**src/rtl/data_mem_pkg.sv**
```systemverilog
// Shared constants for the data memory arbiter: sizes, widths, port IDs
// and the address legality check used by the top level.
package data_mem_pkg;

  localparam int DEPTH_DEFAULT = 64;
  localparam int ERRW_DEFAULT  = 8;
  localparam int WORD_W        = 32;
  localparam int ADDR_W        = 32;

  localparam int PORT_LSU = 0;
  localparam int PORT_DBG = 1;

  // A word access is legal when it is word-aligned and its word index
  // falls inside the attached memory.
  function automatic logic addr_legal(input logic [ADDR_W-1:0] addr,
                                      input int depth);
    logic [ADDR_W-1:0] word_idx;
    word_idx = {2'b00, addr[ADDR_W-1:2]};
    return (addr[1:0] == 2'b00) && (word_idx < ADDR_W'(depth));
  endfunction

endpackage

```
**src/rtl/data_mem_arbiter_if.sv**
```systemverilog
// One requester port of the data memory arbiter. The master modport is
// the requester side (LSU or debug/DMA); the slave modport is the arbiter.
interface data_mem_arbiter_if;
  import data_mem_pkg::*;

  logic              req;
  logic              we;
  logic [ADDR_W-1:0] addr;
  logic [WORD_W-1:0] wdata;
  logic              gnt;
  logic              rvalid;
  logic [WORD_W-1:0] rdata;
  logic              err;

  modport master (
    output req, we, addr, wdata,
    input  gnt, rvalid, rdata, err
  );

  modport slave (
    input  req, we, addr, wdata,
    output gnt, rvalid, rdata, err
  );

endinterface

```
**src/rtl/rr_arbiter2.sv**
```systemverilog
// Two-input round-robin arbiter. The grant is combinational from the
// requests and the registered identity of the most recently granted port.
module rr_arbiter2
  import data_mem_pkg::*;
(
  input  logic       clk,
  input  logic       rst_n,
  input  logic [1:0] req,
  output logic [1:0] gnt
);

  logic last_gnt;

  // Pick a winner; on a conflict the port not served last wins, and
  // nothing is granted while reset is held.
  always_comb begin
    gnt = 2'b00;
    if (rst_n) begin
      case (req)
        2'b01:   gnt = 2'b01;
        2'b10:   gnt = 2'b10;
        2'b11:   gnt = (last_gnt == 1'(PORT_DBG)) ? 2'b01 : 2'b10;
        default: gnt = 2'b00;
      endcase
    end
  end

  // Remember who was granted last; reset favours the LSU on the first conflict.
  always_ff @(posedge clk or negedge rst_n) begin
    if (!rst_n) begin
      last_gnt <= 1'(PORT_DBG);
    end else if (|gnt) begin
      last_gnt <= gnt[PORT_DBG];
    end
  end

endmodule

```
**src/rtl/data_mem_arbiter.sv**
```systemverilog
// Arbitrates the core LSU and debug/DMA ports onto a single-ported data
// memory with combinational read, checks addresses, and returns a
// registered response one cycle after each grant.
module data_mem_arbiter
  import data_mem_pkg::*;
#(
  parameter int DEPTH = DEPTH_DEFAULT,
  parameter int ERRW  = ERRW_DEFAULT
) (
  input  logic              clk,
  input  logic              rst_n,
  data_mem_arbiter_if.slave p0,
  data_mem_arbiter_if.slave p1,
  output logic              mem_we,
  output logic [ADDR_W-1:0] mem_a,
  output logic [WORD_W-1:0] mem_wd,
  input  logic [WORD_W-1:0] mem_rd,
  output logic [ERRW-1:0]   err_cnt
);

  logic [1:0]        req;
  logic [1:0]        gnt;
  logic              granted;
  logic              sel_we;
  logic [ADDR_W-1:0] sel_addr;
  logic [WORD_W-1:0] sel_wdata;
  logic              legal;
  logic [WORD_W-1:0] rsp_data;
  logic              rsp_err;

  logic [1:0]        rvalid_q;
  logic [WORD_W-1:0] p0_rdata_q;
  logic [WORD_W-1:0] p1_rdata_q;
  logic              p0_err_q;
  logic              p1_err_q;

  assign req[PORT_LSU] = p0.req;
  assign req[PORT_DBG] = p1.req;

  rr_arbiter2 u_arb (
    .clk   (clk),
    .rst_n (rst_n),
    .req   (req),
    .gnt   (gnt)
  );

  assign granted = |gnt;
  assign p0.gnt  = gnt[PORT_LSU];
  assign p1.gnt  = gnt[PORT_DBG];

  // Route the granted port onto the memory bus; an idle bus is driven to zero.
  always_comb begin
    sel_we    = 1'b0;
    sel_addr  = '0;
    sel_wdata = '0;
    if (gnt[PORT_DBG]) begin
      sel_we    = p1.we;
      sel_addr  = p1.addr;
      sel_wdata = p1.wdata;
    end else if (gnt[PORT_LSU]) begin
      sel_we    = p0.we;
      sel_addr  = p0.addr;
      sel_wdata = p0.wdata;
    end
  end

  assign legal    = addr_legal(sel_addr, DEPTH);
  assign mem_a    = sel_addr;
  assign mem_wd   = sel_wdata;
  assign mem_we   = granted & sel_we & legal;
  assign rsp_data = (granted && legal && !sel_we) ? mem_rd : '0;
  assign rsp_err  = granted & ~legal;

  // Capture the response of this cycle's access for the granted port only;
  // reset discards any response still in flight.
  always_ff @(posedge clk or negedge rst_n) begin
    if (!rst_n) begin
      rvalid_q   <= 2'b00;
      p0_rdata_q <= '0;
      p1_rdata_q <= '0;
      p0_err_q   <= 1'b0;
      p1_err_q   <= 1'b0;
    end else begin
      rvalid_q   <= gnt;
      p0_rdata_q <= gnt[PORT_LSU] ? rsp_data : '0;
      p1_rdata_q <= gnt[PORT_DBG] ? rsp_data : '0;
      p0_err_q   <= gnt[PORT_LSU] & rsp_err;
      p1_err_q   <= gnt[PORT_DBG] & rsp_err;
    end
  end

  // Count errored accesses, sticking at all-ones instead of wrapping.
  always_ff @(posedge clk or negedge rst_n) begin
    if (!rst_n) begin
      err_cnt <= '0;
    end else if (rsp_err && (err_cnt != '1)) begin
      err_cnt <= err_cnt + 1'b1;
    end
  end

  assign p0.rvalid = rvalid_q[PORT_LSU];
  assign p1.rvalid = rvalid_q[PORT_DBG];
  assign p0.rdata  = p0_rdata_q;
  assign p1.rdata  = p1_rdata_q;
  assign p0.err    = p0_err_q;
  assign p1.err    = p1_err_q;

endmodule

```
**src/flat_wrapper.sv**
```systemverilog
// flat-port wrapper written by rule: the top's interface ports become plain ports
module data_mem_arbiter_flat import data_mem_pkg::*;
#(
  parameter int DEPTH = DEPTH_DEFAULT,
  parameter int ERRW  = ERRW_DEFAULT
)
  (clk, rst_n, mem_we, mem_a, mem_wd, mem_rd, err_cnt, p0_req, p0_we, p0_addr, p0_wdata, p0_gnt, p0_rvalid, p0_rdata, p0_err, p1_req, p1_we, p1_addr, p1_wdata, p1_gnt, p1_rvalid, p1_rdata, p1_err);
  data_mem_arbiter_if p0_i ();
  data_mem_arbiter_if p1_i ();
  input  logic clk;
  input  logic rst_n;
  output logic mem_we;
  output logic [ADDR_W-1:0] mem_a;
  output logic [WORD_W-1:0] mem_wd;
  input  logic [WORD_W-1:0] mem_rd;
  output logic [ERRW-1:0] err_cnt;
  input wire logic [$bits(p0_i.req)-1:0] p0_req;
  input wire logic [$bits(p0_i.we)-1:0] p0_we;
  input wire logic [$bits(p0_i.addr)-1:0] p0_addr;
  input wire logic [$bits(p0_i.wdata)-1:0] p0_wdata;
  output wire logic [$bits(p0_i.gnt)-1:0] p0_gnt;
  output wire logic [$bits(p0_i.rvalid)-1:0] p0_rvalid;
  output wire logic [$bits(p0_i.rdata)-1:0] p0_rdata;
  output wire logic [$bits(p0_i.err)-1:0] p0_err;
  input wire logic [$bits(p1_i.req)-1:0] p1_req;
  input wire logic [$bits(p1_i.we)-1:0] p1_we;
  input wire logic [$bits(p1_i.addr)-1:0] p1_addr;
  input wire logic [$bits(p1_i.wdata)-1:0] p1_wdata;
  output wire logic [$bits(p1_i.gnt)-1:0] p1_gnt;
  output wire logic [$bits(p1_i.rvalid)-1:0] p1_rvalid;
  output wire logic [$bits(p1_i.rdata)-1:0] p1_rdata;
  output wire logic [$bits(p1_i.err)-1:0] p1_err;
  assign p0_i.req = p0_req;
  assign p0_i.we = p0_we;
  assign p0_i.addr = p0_addr;
  assign p0_i.wdata = p0_wdata;
  assign p0_gnt = p0_i.gnt;
  assign p0_rvalid = p0_i.rvalid;
  assign p0_rdata = p0_i.rdata;
  assign p0_err = p0_i.err;
  assign p1_i.req = p1_req;
  assign p1_i.we = p1_we;
  assign p1_i.addr = p1_addr;
  assign p1_i.wdata = p1_wdata;
  assign p1_gnt = p1_i.gnt;
  assign p1_rvalid = p1_i.rvalid;
  assign p1_rdata = p1_i.rdata;
  assign p1_err = p1_i.err;
  data_mem_arbiter #(.DEPTH(DEPTH), .ERRW(ERRW)) u_core (.clk(clk), .rst_n(rst_n), .p0(p0_i), .p1(p1_i), .mem_we(mem_we), .mem_a(mem_a), .mem_wd(mem_wd), .mem_rd(mem_rd), .err_cnt(err_cnt));
endmodule
```
**config.mk**
```make
export PLATFORM = ihp-sg13g2
export DESIGN_NAME = data_mem_arbiter_flat
export DESIGN_NICKNAME = d
export VERILOG_FILES = /design/src/rtl/data_mem_pkg.sv /design/src/rtl/data_mem_arbiter_if.sv /design/src/rtl/rr_arbiter2.sv /design/src/rtl/data_mem_arbiter.sv /design/src/flat_wrapper.sv
export SDC_FILE = /design/constraint.sdc
export NUM_CORES = 1
export LEC_CHECK = 0
export BUFFER_PORTS_ARGS = -buffer_cell sg13g2_buf_4
export CAP_MARGIN = 10
export CORE_ASPECT_RATIO = 1.1
export CORE_MARGIN = 35
export CORE_UTILIZATION = 38
export DETAILED_ROUTE_END_ITERATION = 16
export GPL_ROUTABILITY_DRIVEN = 0
export PLACE_DENSITY_LB_ADDON = 0.08
export SLEW_MARGIN = 15
export SYNTH_ARGS = -nofsm -noshare
export SYNTH_HDL_FRONTEND = slang
export SYNTH_SLANG_ARGS = --single-unit
```
**constraint.sdc**
```tcl
create_clock -name clk -period 1.9 [get_ports clk]
set_input_delay 0.38 -clock clk [delete_from_list [all_inputs] [get_ports clk]]
set_output_delay 0.38 -clock clk [all_outputs]
set_load 0.05 [all_outputs]
```
==> impl_metrics.toml, run 1 <==
[timing]
final_hold_viol_count = 0
skew_ps = 3.06
maxSlewViolCount = 0
grt_setup_unrepaired = "yes"
fmax_mhz = 490
slew_headroom_pct = 91.4
min_period_ps = 2040
fin_ws_ps = -143
fin_crit_sh_pct = 108
drv_fanout = 1
setup_viol = 4
holdWs_ps = 195
tightestPinTransition_ps = 216

[power_and_ir_drop]
vdd_drop_max_mv = 5.76
comb_power_share_pct = 25.5
p_clk_share_pct = 22.6
powerDensity_nw_per_um2 = 363
netSwitchingFraction_pct = 23.8
leakagePower_nw = 438
intPower_w = 0.00348
switching_power_w = 0.00109
power_w = 0.00457
p_seq_share_pct = 51.9

[detailed_routing]
drt_iter0_markers = 329
wl_mm = 29.9
post_drt_wl_per_cell_um = 36.7
antenna_left = 0
drc_errors = 0
via_count = 4314
vias_per_cell = 5.30
dr.pass1.iters = 4

[cells_and_area]
final_cell_area_um2 = 12600
drive_above_1_share_pct = 47.2
antenna_cells = 0
syn2layout_area_growth_pct = 85.4
n_fill_cell = 745
fin_nets = 979

[setup_path]
crit_fanout = 7
crit_end = "mem_we"
path_delay_family = "simple AND/OR/NAND/NOR gates"
r2r_setup_slack_ps = 0
crit_path_start = "u_core.u_arb.last_gnt"
r2r_end = "u_core.p1.rdata[3]"
critPathBufInv = 3
crit_top_cell = "nand4_1"
r2r-start = "u_core.u_arb.last_gnt"
path_class = "register to output port"
startpoint_type = "register"
endpoint_kind = "output port"
cp.arrival_ps = 1660
crit_cells = 9
slowest_stage = "dfrbpq_2"
cp_cell_sequence = "nand2b_2, buf_4, nand4_1, nand4_1, nor4_2, nand4_1, buf_4, nor2_2, buf_8"
reg2reg_depth = 12
crit_path_max_incr_delay_ps = 200
required_ps = 1520

[logic_synthesis]
synth_top_area_cell = "dfrbpq_1"
syn_nets = 566
synth.area.top_cells = "dfrbpq_1 56%, and2_1 13%, a22oi_1 8.3%"
yosysTopAreaCellShare_pct = 55.6
syn-instance-count = 400
yosysSeqAreaShare_pct = 55.6
avgSynthCellArea_um2 = 17.0
ys_ff_latch = 77
synth.most_common_cell = "and2_1"
syn_area_um2 = 6780
synth_common_cells = "97 x and2_1, 77 x dfrbpq_1, 52 x a22oi_1"
yosysUniqueCellTypes = 24
yosys_warnings = 1
ys.flop_type = "dfrbpq_1"

[clocking]
cts_tree = "built"
clockBufferDepth = 2
cts_buffers = 17
clk_pin_slew_ps = 30
ctsHtreeMaxLevel = 4
clk_latency_ps = 330
cts_num_sinks = 77
root_buffer = "buf_4"

[placement]
placedInstanceArea_um2 = 11900
dp_slack_ps = -144
hpwl_mm = 26.6
io_buffer_count = 308

[die]
fp-row-count = 36
die-area_um2 = 41500
die_h_um = 210
pin_count = 309
die_x_um = 197
core-area_um2 = 17300
initial_core_util_pct = 39.2
tap_cells = 0

[global_route]
grtUsageTotal_pct = 9.36
grt_pass1_vias = 4550
antenna_found_initial = 0
grt_max_degree = 17
grt_pass1_wl_mm = 40.6
overflow = 0

[worst_hold_path]
hold_path_class = "input port to register"

[run]
maxCapViolations = 0

[status]
status = "finished with violations"
failed_checks = "fanout limit, setup timing"
[per-layer routing]
metal   part of all wire, %  routed length [um]  GRT usage, %  up-vias
Metal5                 0.20                  59             0        -
Metal3                   48               14400          16.1      116
Metal4                  2.4                 705        0.0829        2
Metal1                    -                   -             -     2242
Metal2                   49               14700          21.7     1954
[worst reg2reg max path: stages (launching register included)]
cell and delay [ps]:
dfrbpq_2 200, nand2b_2 140, buf_4 110, nand4_1 60, nand4_1 150, nor4_2 180, nand4_1 200, buf_4 130
buf_1 100, nor4_2 200, buf_8 140, buf_2 90, and2_1 90
[power by group through the flow]
stage                     clock (W)  sequential (W)  combinational (W)
final                       0.00103         0.00237            0.00117
after global routing        0.00111         0.00238            0.00124
after detailed placement          0         0.00239            0.00114
after floorplan                   0         0.00251           0.000434
after global placement            0         0.00239            0.00112
after CTS                   0.00105         0.00237            0.00116
[sequential cells by signal, summed over array words and instances (netlist names)]
| signal | cells |
|---|---|
| u_core.p1.err | 1 |
| u_core.err_cnt | 8 |
| u_core.p0.err | 1 |
| u_core.p1.rdata | 32 |
| u_core.u_arb.last_gnt | 1 |
| u_core.p0.rdata | 32 |
| u_core.rvalid_q | 2 |
[layout make-up]
cell class                      instances  area [um^2]  share of cell area [%]
Clock buffer                           17          392                    3.12
Clock inverter                          3         16.3                   0.130
Timing Repair Buffer                  426         5660                    45.0
Sequential cell                        77         3770                    30.0
Inverter                               44          240                    1.90
Multi-Input combinational cell        247         2500                    19.9
[kinds of logic (layout without fill, tap and decap cells)]
logic type             count (synthesis)  after routing  synth area share, %
flip-flops                            77             77                 55.6
XOR/XNOR                               4              4                0.856
AND/OR/NAND/NOR                      173            173                 23.8
buffers and inverters                 76            490                 8.96
AO/OA/AOI/OAI                         70             70                 10.7
[how the worst min path moves through the flow]
stage / slack [ps] / to / cells past startpoint / from
after CTS: 180 / u_core.p0.rdata[12] / 2 / mem_rd[12]
final: 190 / u_core.p1.rdata[15] / 2 / mem_rd[15]
after floorplan: 300 / u_core.u_arb.last_gnt / 2 / u_core.u_arb.last_gnt
after global routing: 160 / u_core.p0.rdata[7] / 2 / mem_rd[7]
after detailed placement: 290 / u_core.err_cnt[4] / 2 / u_core.err_cnt[4]
after global placement: 290 / u_core.err_cnt[1] / 1 / u_core.err_cnt[1]
[cells in the final DEF (no fill, tap or decap)]
master    count
nor2_2        3
buf_8        30
a22oi_1      52
nor4_2        5
dfrbpq_1     76
nor2_1       11
nor3_2        1
and3_1        1
buf_2        12
nand2b_2      1
buf_1        81
nor2b_1       2
inv_1        47
a21oi_1       8
a21oi_2       9
dfrbpq_2      1
nand3_1      16
nand4_1      23
nand2_1      10
nor3_1        1
buf_4       320
o21ai_1       1
and2_1       96
and2_2        1
nand2b_1      1
nand2_2       1
xnor2_1       4
[stage by stage]
step | setup TNS [ps] | utilization (%) | std cells
after floorplan | 0 | - | 400
after detailed placement | -4290 | 68.6 | 776
after global routing | -4760 | 72.7 | 814
after CTS | -174 | 72.1 | 810
after global placement | -2310 | 68.6 | 776
final | -208 | 72.7 | 814
[timing repair]
action / 4_1_cts / 5_1_grt
setup buffers: 14 / 4
resized for setup: 18 / 14
hold buffers: 0 / 0
pin swaps: 8 / 4
endpoints found under the setup margin: 29 / 67
Note: power is estimated with default switching activity, not from simulation.
==> run 2: changes to the inputs <==
--- a/config.mk
+++ b/config.mk
@@ -16,4 +16,5 @@
 export SLEW_MARGIN = 15
 export SYNTH_ARGS = -nofsm -noshare
 export SYNTH_HDL_FRONTEND = slang
+export SYNTH_HIERARCHICAL = 1
 export SYNTH_SLANG_ARGS = --single-unit
==> impl_metrics.toml, run 2 <==
[timing]
skew_ps = 3.45
grt_setup_unrepaired = "yes"
min_period_ps = 1830
maxSlewViolCount = 0
fmax_mhz = 547
drv_fanout = 1
fin_crit_sh_pct = 96.3
final_hold_viol_count = 0
slew_headroom_pct = 90.5
tightestPinTransition_ps = 239
setup_viol = 0

[clocking]
cts_buffers = 17
clk_pin_slew_ps = 30
clk_latency_ps = 330
cts_num_sinks = 77
root_buffer = "buf_4"
cts_hold_buf = 0
clockBufferDepth = 2
ctsHtreeMaxLevel = 4
cts_tree = "built"

[setup_path]
crit_fanout = 8
required_ps = 1520
path_delay_family = "buffers and inverters"
cp.arrival_ps = 1450
crit_top_cell = "buf_8"
startpoint_type = "register"
endpoint_kind = "output port"
cp_cell_sequence = "inv_4, a21oi_2, buf_8, o21ai_1, a221oi_1, nand4_1, buf_8, a21oi_2, buf_8"
path_class = "register to output port"
critPathBufInv = 4
slowest_stage = "dfrbpq_2"
crit_path_max_incr_delay_ps = 210

[placement]
dp.cells = 730
hpwl_mm = 25.8
io_buffer_count = 308
placedInstanceArea_um2 = 11500

[logic_synthesis]
ys.flop_type = "dfrbpq_1"
ys_ff_latch = 77
synth.area.top_cells = "dfrbpq_1 59%, and2_1 9.9%, a22oi_1 6.9%"
yosysTopAreaCellShare_pct = 58.7
yosys_warnings = 5
yosysSeqAreaShare_pct = 58.7
syn_area_um2 = 6430
yosysUniqueCellTypes = 24
synth_top_area_cell = "dfrbpq_1"
synth_compound_gate_area_share_pct = 11.9
yosys.area_share.simple_pct = 21.4
synth_xor_area_share_pct = 0.678
synth_comb_area_leader = "simple AND/OR/NAND/NOR gates"
synth.area.mux_share_pct = 0.565
syn_nets = 551
synth.most_common_cell = "dfrbpq_1"
avgSynthCellArea_um2 = 16.7
synth_common_cells = "77 x dfrbpq_1, 70 x and2_1, 60 x nand2_1"
syn-instance-count = 385

[power_and_ir_drop]
powerDensity_nw_per_um2 = 377
leakagePower_nw = 411
vdd_drop_max_mv = 8.87

[detailed_routing]
drt_iter0_markers = 236
wl_mm = 28.5
antenna_left = 0
via_count = 3873
drc_errors = 0
dr.pass1.iters = 4
vias_per_cell = 5.16
post_drt_wl_per_cell_um = 37.9

[die]
tap_cells = 0
die-area_um2 = 40000
initial_core_util_pct = 39.2
core-area_um2 = 16400
die_x_um = 194
die_h_um = 206
fp-row-count = 35
pin_count = 309

[cells_and_area]
syn2layout_area_growth_pct = 85.3
layout_common_cells = "311 x buf_4, 76 x dfrbpq_1, 69 x and2_1"
final_cell_area_um2 = 11900
fin_cells = 751
antenna_cells = 0
drive_above_1_share_pct = 48.2
fin_nets = 916
final_common_cell = "buf_4"

[worst_hold_path]
hold_path_class = "input port to register"

[global_route]
grtUsageTotal_pct = 9.35
grt_max_degree = 17
antenna_found_initial = 0
overflow = 0
grt_pass1_vias = 4277
grt_pass1_wl_mm = 38.3

[run]
maxCapViolations = 0

[status]
status = "finished with violations"
failed_checks = "fanout limit"
==> run 2: changes by cell type after synthesis, sizes merged, moves of 4 or more <==
cell   previous run  this run
nand2            11        60
and2             97        70
o21ai             1        27
nand4            23         5
a22oi            52        41
nand3            16         5
nor2             14         3
a21oi            17         7
buf              32        25
nor4              5         9
==> run 2: final cells by class <==
cell class	count	area, um^2
repair buffers	371	5240
multi-input cells	240	2250
fillers	724	4480
clock buffers	17	392
flip-flops and latches	77	3770
inverters	43	240
clock inverters	3	16.3
==> run 2: worst reg2reg max path, stage by stage (launching register included) <==
cell and delay (ps):
dfrbpq_2 210, inv_4 30, a21oi_2 100, buf_8 110
o21ai_1 80, a221oi_1 100, nand4_1 190, buf_8 130
nor2_1 160, buf_8 150, buf_8 80, and2_1 90
==> run 2: report_power, final <==
group	internal, W	total (W)	switching, W
logic	0.000472	0.00107	0.000597
registers	0.00232	0.00239	0.0000627
clock network	0.000638	0.00104	0.000398
==> run 2: path summary, 6_finish.rpt <==
kind	to	slack, ps	depth (start not counted)	from
max reg2reg	u_core/p0.rdata[18]	360	11	u_core/u_arb/last_gnt
min	u_core/p0.rdata[20]	200	2	mem_rd[20]
max in group asynchronous	u_core/p0.rdata[18]	780	5	rst_n
max	mem_we	70	9	u_core/u_arb/last_gnt
min reg2reg	u_core/err_cnt[4]	310	2	u_core/err_cnt[4]
min in group asynchronous	u_core/p0.rdata[8]	400	2	rst_n
==> run 2: logic make-up (layout without fill, tap and decap cells) <==
family	after synthesis	count (layout)
AO/OA/AOI/OAI	76	76
XOR/XNOR	3	3
buffers and inverters	68	434
flip-flops	77	77
multiplexers	2	2
AND/OR/NAND/NOR	159	159
==> run 2: per-layer routing <==
layer | wire, um | track usage (%) | share of wire [%] | vias up
Metal5 | 82 | 0.0974 | 0.29 | -
Metal1 | - | - | - | 2073
Metal3 | 15400 | 18.2 | 54 | 50
Metal4 | 352 | 0.0984 | 1.2 | 4
Metal2 | 12600 | 19.0 | 44 | 1746
==> run 2: metrics by stage <==
step	power, W	hold slack, ps	TNS [ps]	util [%]	worst slack, ps
global placement	0.00346	287	0	69.9	68.1
detailed placement	0.00348	300	0	69.9	10.1
finish	0.00449	197	0	72.7	70.8
CTS	0.00452	182	0	72.4	5.00
floorplan	0.00290	350	-1980	-	-266
global route	0.00465	162	-20.5	72.7	-20.5
==> run 2: timing repair <==
| action | in CTS | in global routing |
|---|---|---|
| setup endpoints to repair | 0 | 48 |
| gates resized for setup | 0 | 11 |
| setup buffers | 0 | 1 |
| endpoints found under the hold margin | 0 | 0 |
==> run 3: changes to the inputs <==
==> constraint.sdc (replaced) <==
create_clock -name clk -period 1.9 [get_ports clk]
set_input_delay 0.19 -clock clk [delete_from_list [all_inputs] [get_ports clk]]
set_output_delay 0.19 -clock clk [all_outputs]
set_load 0.05 [all_outputs]
==> impl_metrics.toml, run 3 (synthesis gave the netlist of run 2 again) <==
[global_route]
antenna_found_initial = 0
overflow = 0
grt_max_degree = 17
grt_pass1_vias = 4269
grt_pass1_wl_mm = 38.5
grtUsageTotal_pct = 9.38

[worst_hold_path]
hold_path_class = "input port to register"

[cells_and_area]
n_fill_cell = 688
drive_above_1_share_pct = 45.2
final_cell_area_um2 = 12100
register_area_um2 = 3770
syn2layout_area_growth_pct = 89.0
final_common_cell = "buf_4"
fin_nets = 941
multi_input_area_um2 = 2240
antenna_cells = 0
post-route-util_pct = 74.1
layout_common_cells = "315 x buf_4, 77 x dfrbpq_1, 69 x and2_1"

[timing]
fin_crit_sh_pct = 93.9
fin_setup_tns_ps = 0
final_hold_viol_count = 0
skew_ps = 2.66
holdWs_ps = 16.3
min_period_ps = 1780
slew_headroom_pct = 90.9
fin_ws_ps = 117
grt_setup_unrepaired = "no"
maxSlewViolCount = 0
setup_viol = 0
tightestPinTransition_ps = 227
fmax_mhz = 561
drv_fanout = 1

[power_and_ir_drop]
p_seq_share_pct = 53.0
intPower_w = 0.00345
switching_power_w = 0.00106
p_clk_share_pct = 23.0
powerDensity_nw_per_um2 = 371
leakagePower_nw = 402
netSwitchingFraction_pct = 23.5
vdd_drop_max_mv = 6.50
comb_power_share_pct = 24.0

[die]
die_x_um = 194
die_h_um = 206
fp-row-count = 35
core-area_um2 = 16400
tap_cells = 0
pin_count = 309
initial_core_util_pct = 39.2
die-area_um2 = 40000

[detailed_routing]
drt_iter0_markers = 185
dr.pass1.iters = 4
antenna_left = 0
post_drt_wl_per_cell_um = 37.3
wl_mm = 29.0
vias_per_cell = 5.16
via_count = 4005
drc_errors = 0

[setup_path]
startpoint_type = "register"
crit_path_max_incr_delay_ps = 210
path_class = "register to output port"
slowest_stage = "buf_1"
cp_cell_sequence = "nand2_1, and2_2, nor2b_2, buf_4, buf_1, buf_1, a22oi_1, inv_1, buf_4"
crit_fanout = 8
path_delay_family = "buffers and inverters"
cp.arrival_ps = 1590
critPathBufInv = 5
required_ps = 1710
endpoint_kind = "output port"

[placement]
dp_slack_ps = 91.1
io_buffer_count = 308
hpwl_mm = 25.4
placedInstanceArea_um2 = 11200

[clocking]
cts_num_sinks = 77
root_buffer = "buf_4"
ctsHtreeMaxLevel = 4
clk_latency_ps = 330
cts_tree = "built"
clk_pin_slew_ps = 30
cts_buffers = 17
clockBufferDepth = 2

[run]
maxCapViolations = 0

[status]
failed_checks = "fanout limit"
status = "finished with violations"
==> run 3: stage by stage <==
stage | power [W] | cells
final | 0.00450 | 776
after global routing | 0.00465 | 776
after CTS | 0.00451 | 762
after detailed placement | 0.00345 | 722
after global placement | 0.00343 | 722
after floorplan | 0.00289 | 385
==> run 3: final cells by class <==
type	count	area share [%]
inverter	43	1.94
timing repair buffer	396	45.2
clock buffer	17	3.23
multi-input combinational	240	18.4
sequential	77	31.1
clock inverter	3	0.134
==> run 3: power groups by stage <==
stage | Combinational [W] | Clock (W) | Sequential (W)
2_1_floorplan | 0.000346 | 0 | 0.00255
5_1_grt | 0.00115 | 0.00111 | 0.00240
3_3_place_gp | 0.00102 | 0 | 0.00241
4_1_cts | 0.00107 | 0.00106 | 0.00239
6_report | 0.00108 | 0.00103 | 0.00239
3_5_place_dp | 0.00104 | 0 | 0.00241
==> run 3: metal layers <==
| layer | vias to the layer above | GRT usage (%) | wire, um |
|---|---|---|---|
| Metal1 | 2122 | - | - |
| Metal2 | 1827 | 20.0 | 13600 |
| Metal3 | 52 | 17.7 | 15100 |
| Metal4 | 4 | 0 | 270 |
| Metal5 | - | 0 | 18 |
==> run 3: repair_timing <==
item / CTS / global route
setup buffers: 0 / 3
gates resized for setup: 4 / 13
hold endpoints to repair: 34 / 17
pin swaps: 0 / 2
hold buffers: 20 / 11
endpoints found under the setup margin: 11 / 33
==> run 3: path summary, 6_finish.rpt <==
path | start | end | slack [ps] | cells past startpoint
max | u_core/u_arb/last_gnt | mem_wd[21] | 120 | 9
min in group asynchronous | rst_n | u_core/err_cnt[1] | 240 | 2
min reg2reg | u_core/err_cnt[3] | u_core/err_cnt[3] | 300 | 2
min | mem_rd[24] | u_core/p0.rdata[24] | 20 | 2
max reg2reg | u_core/u_arb/last_gnt | u_core/p1.rdata[13] | 330 | 11
max in group asynchronous | rst_n | u_core/p1.rdata[9] | 850 | 5
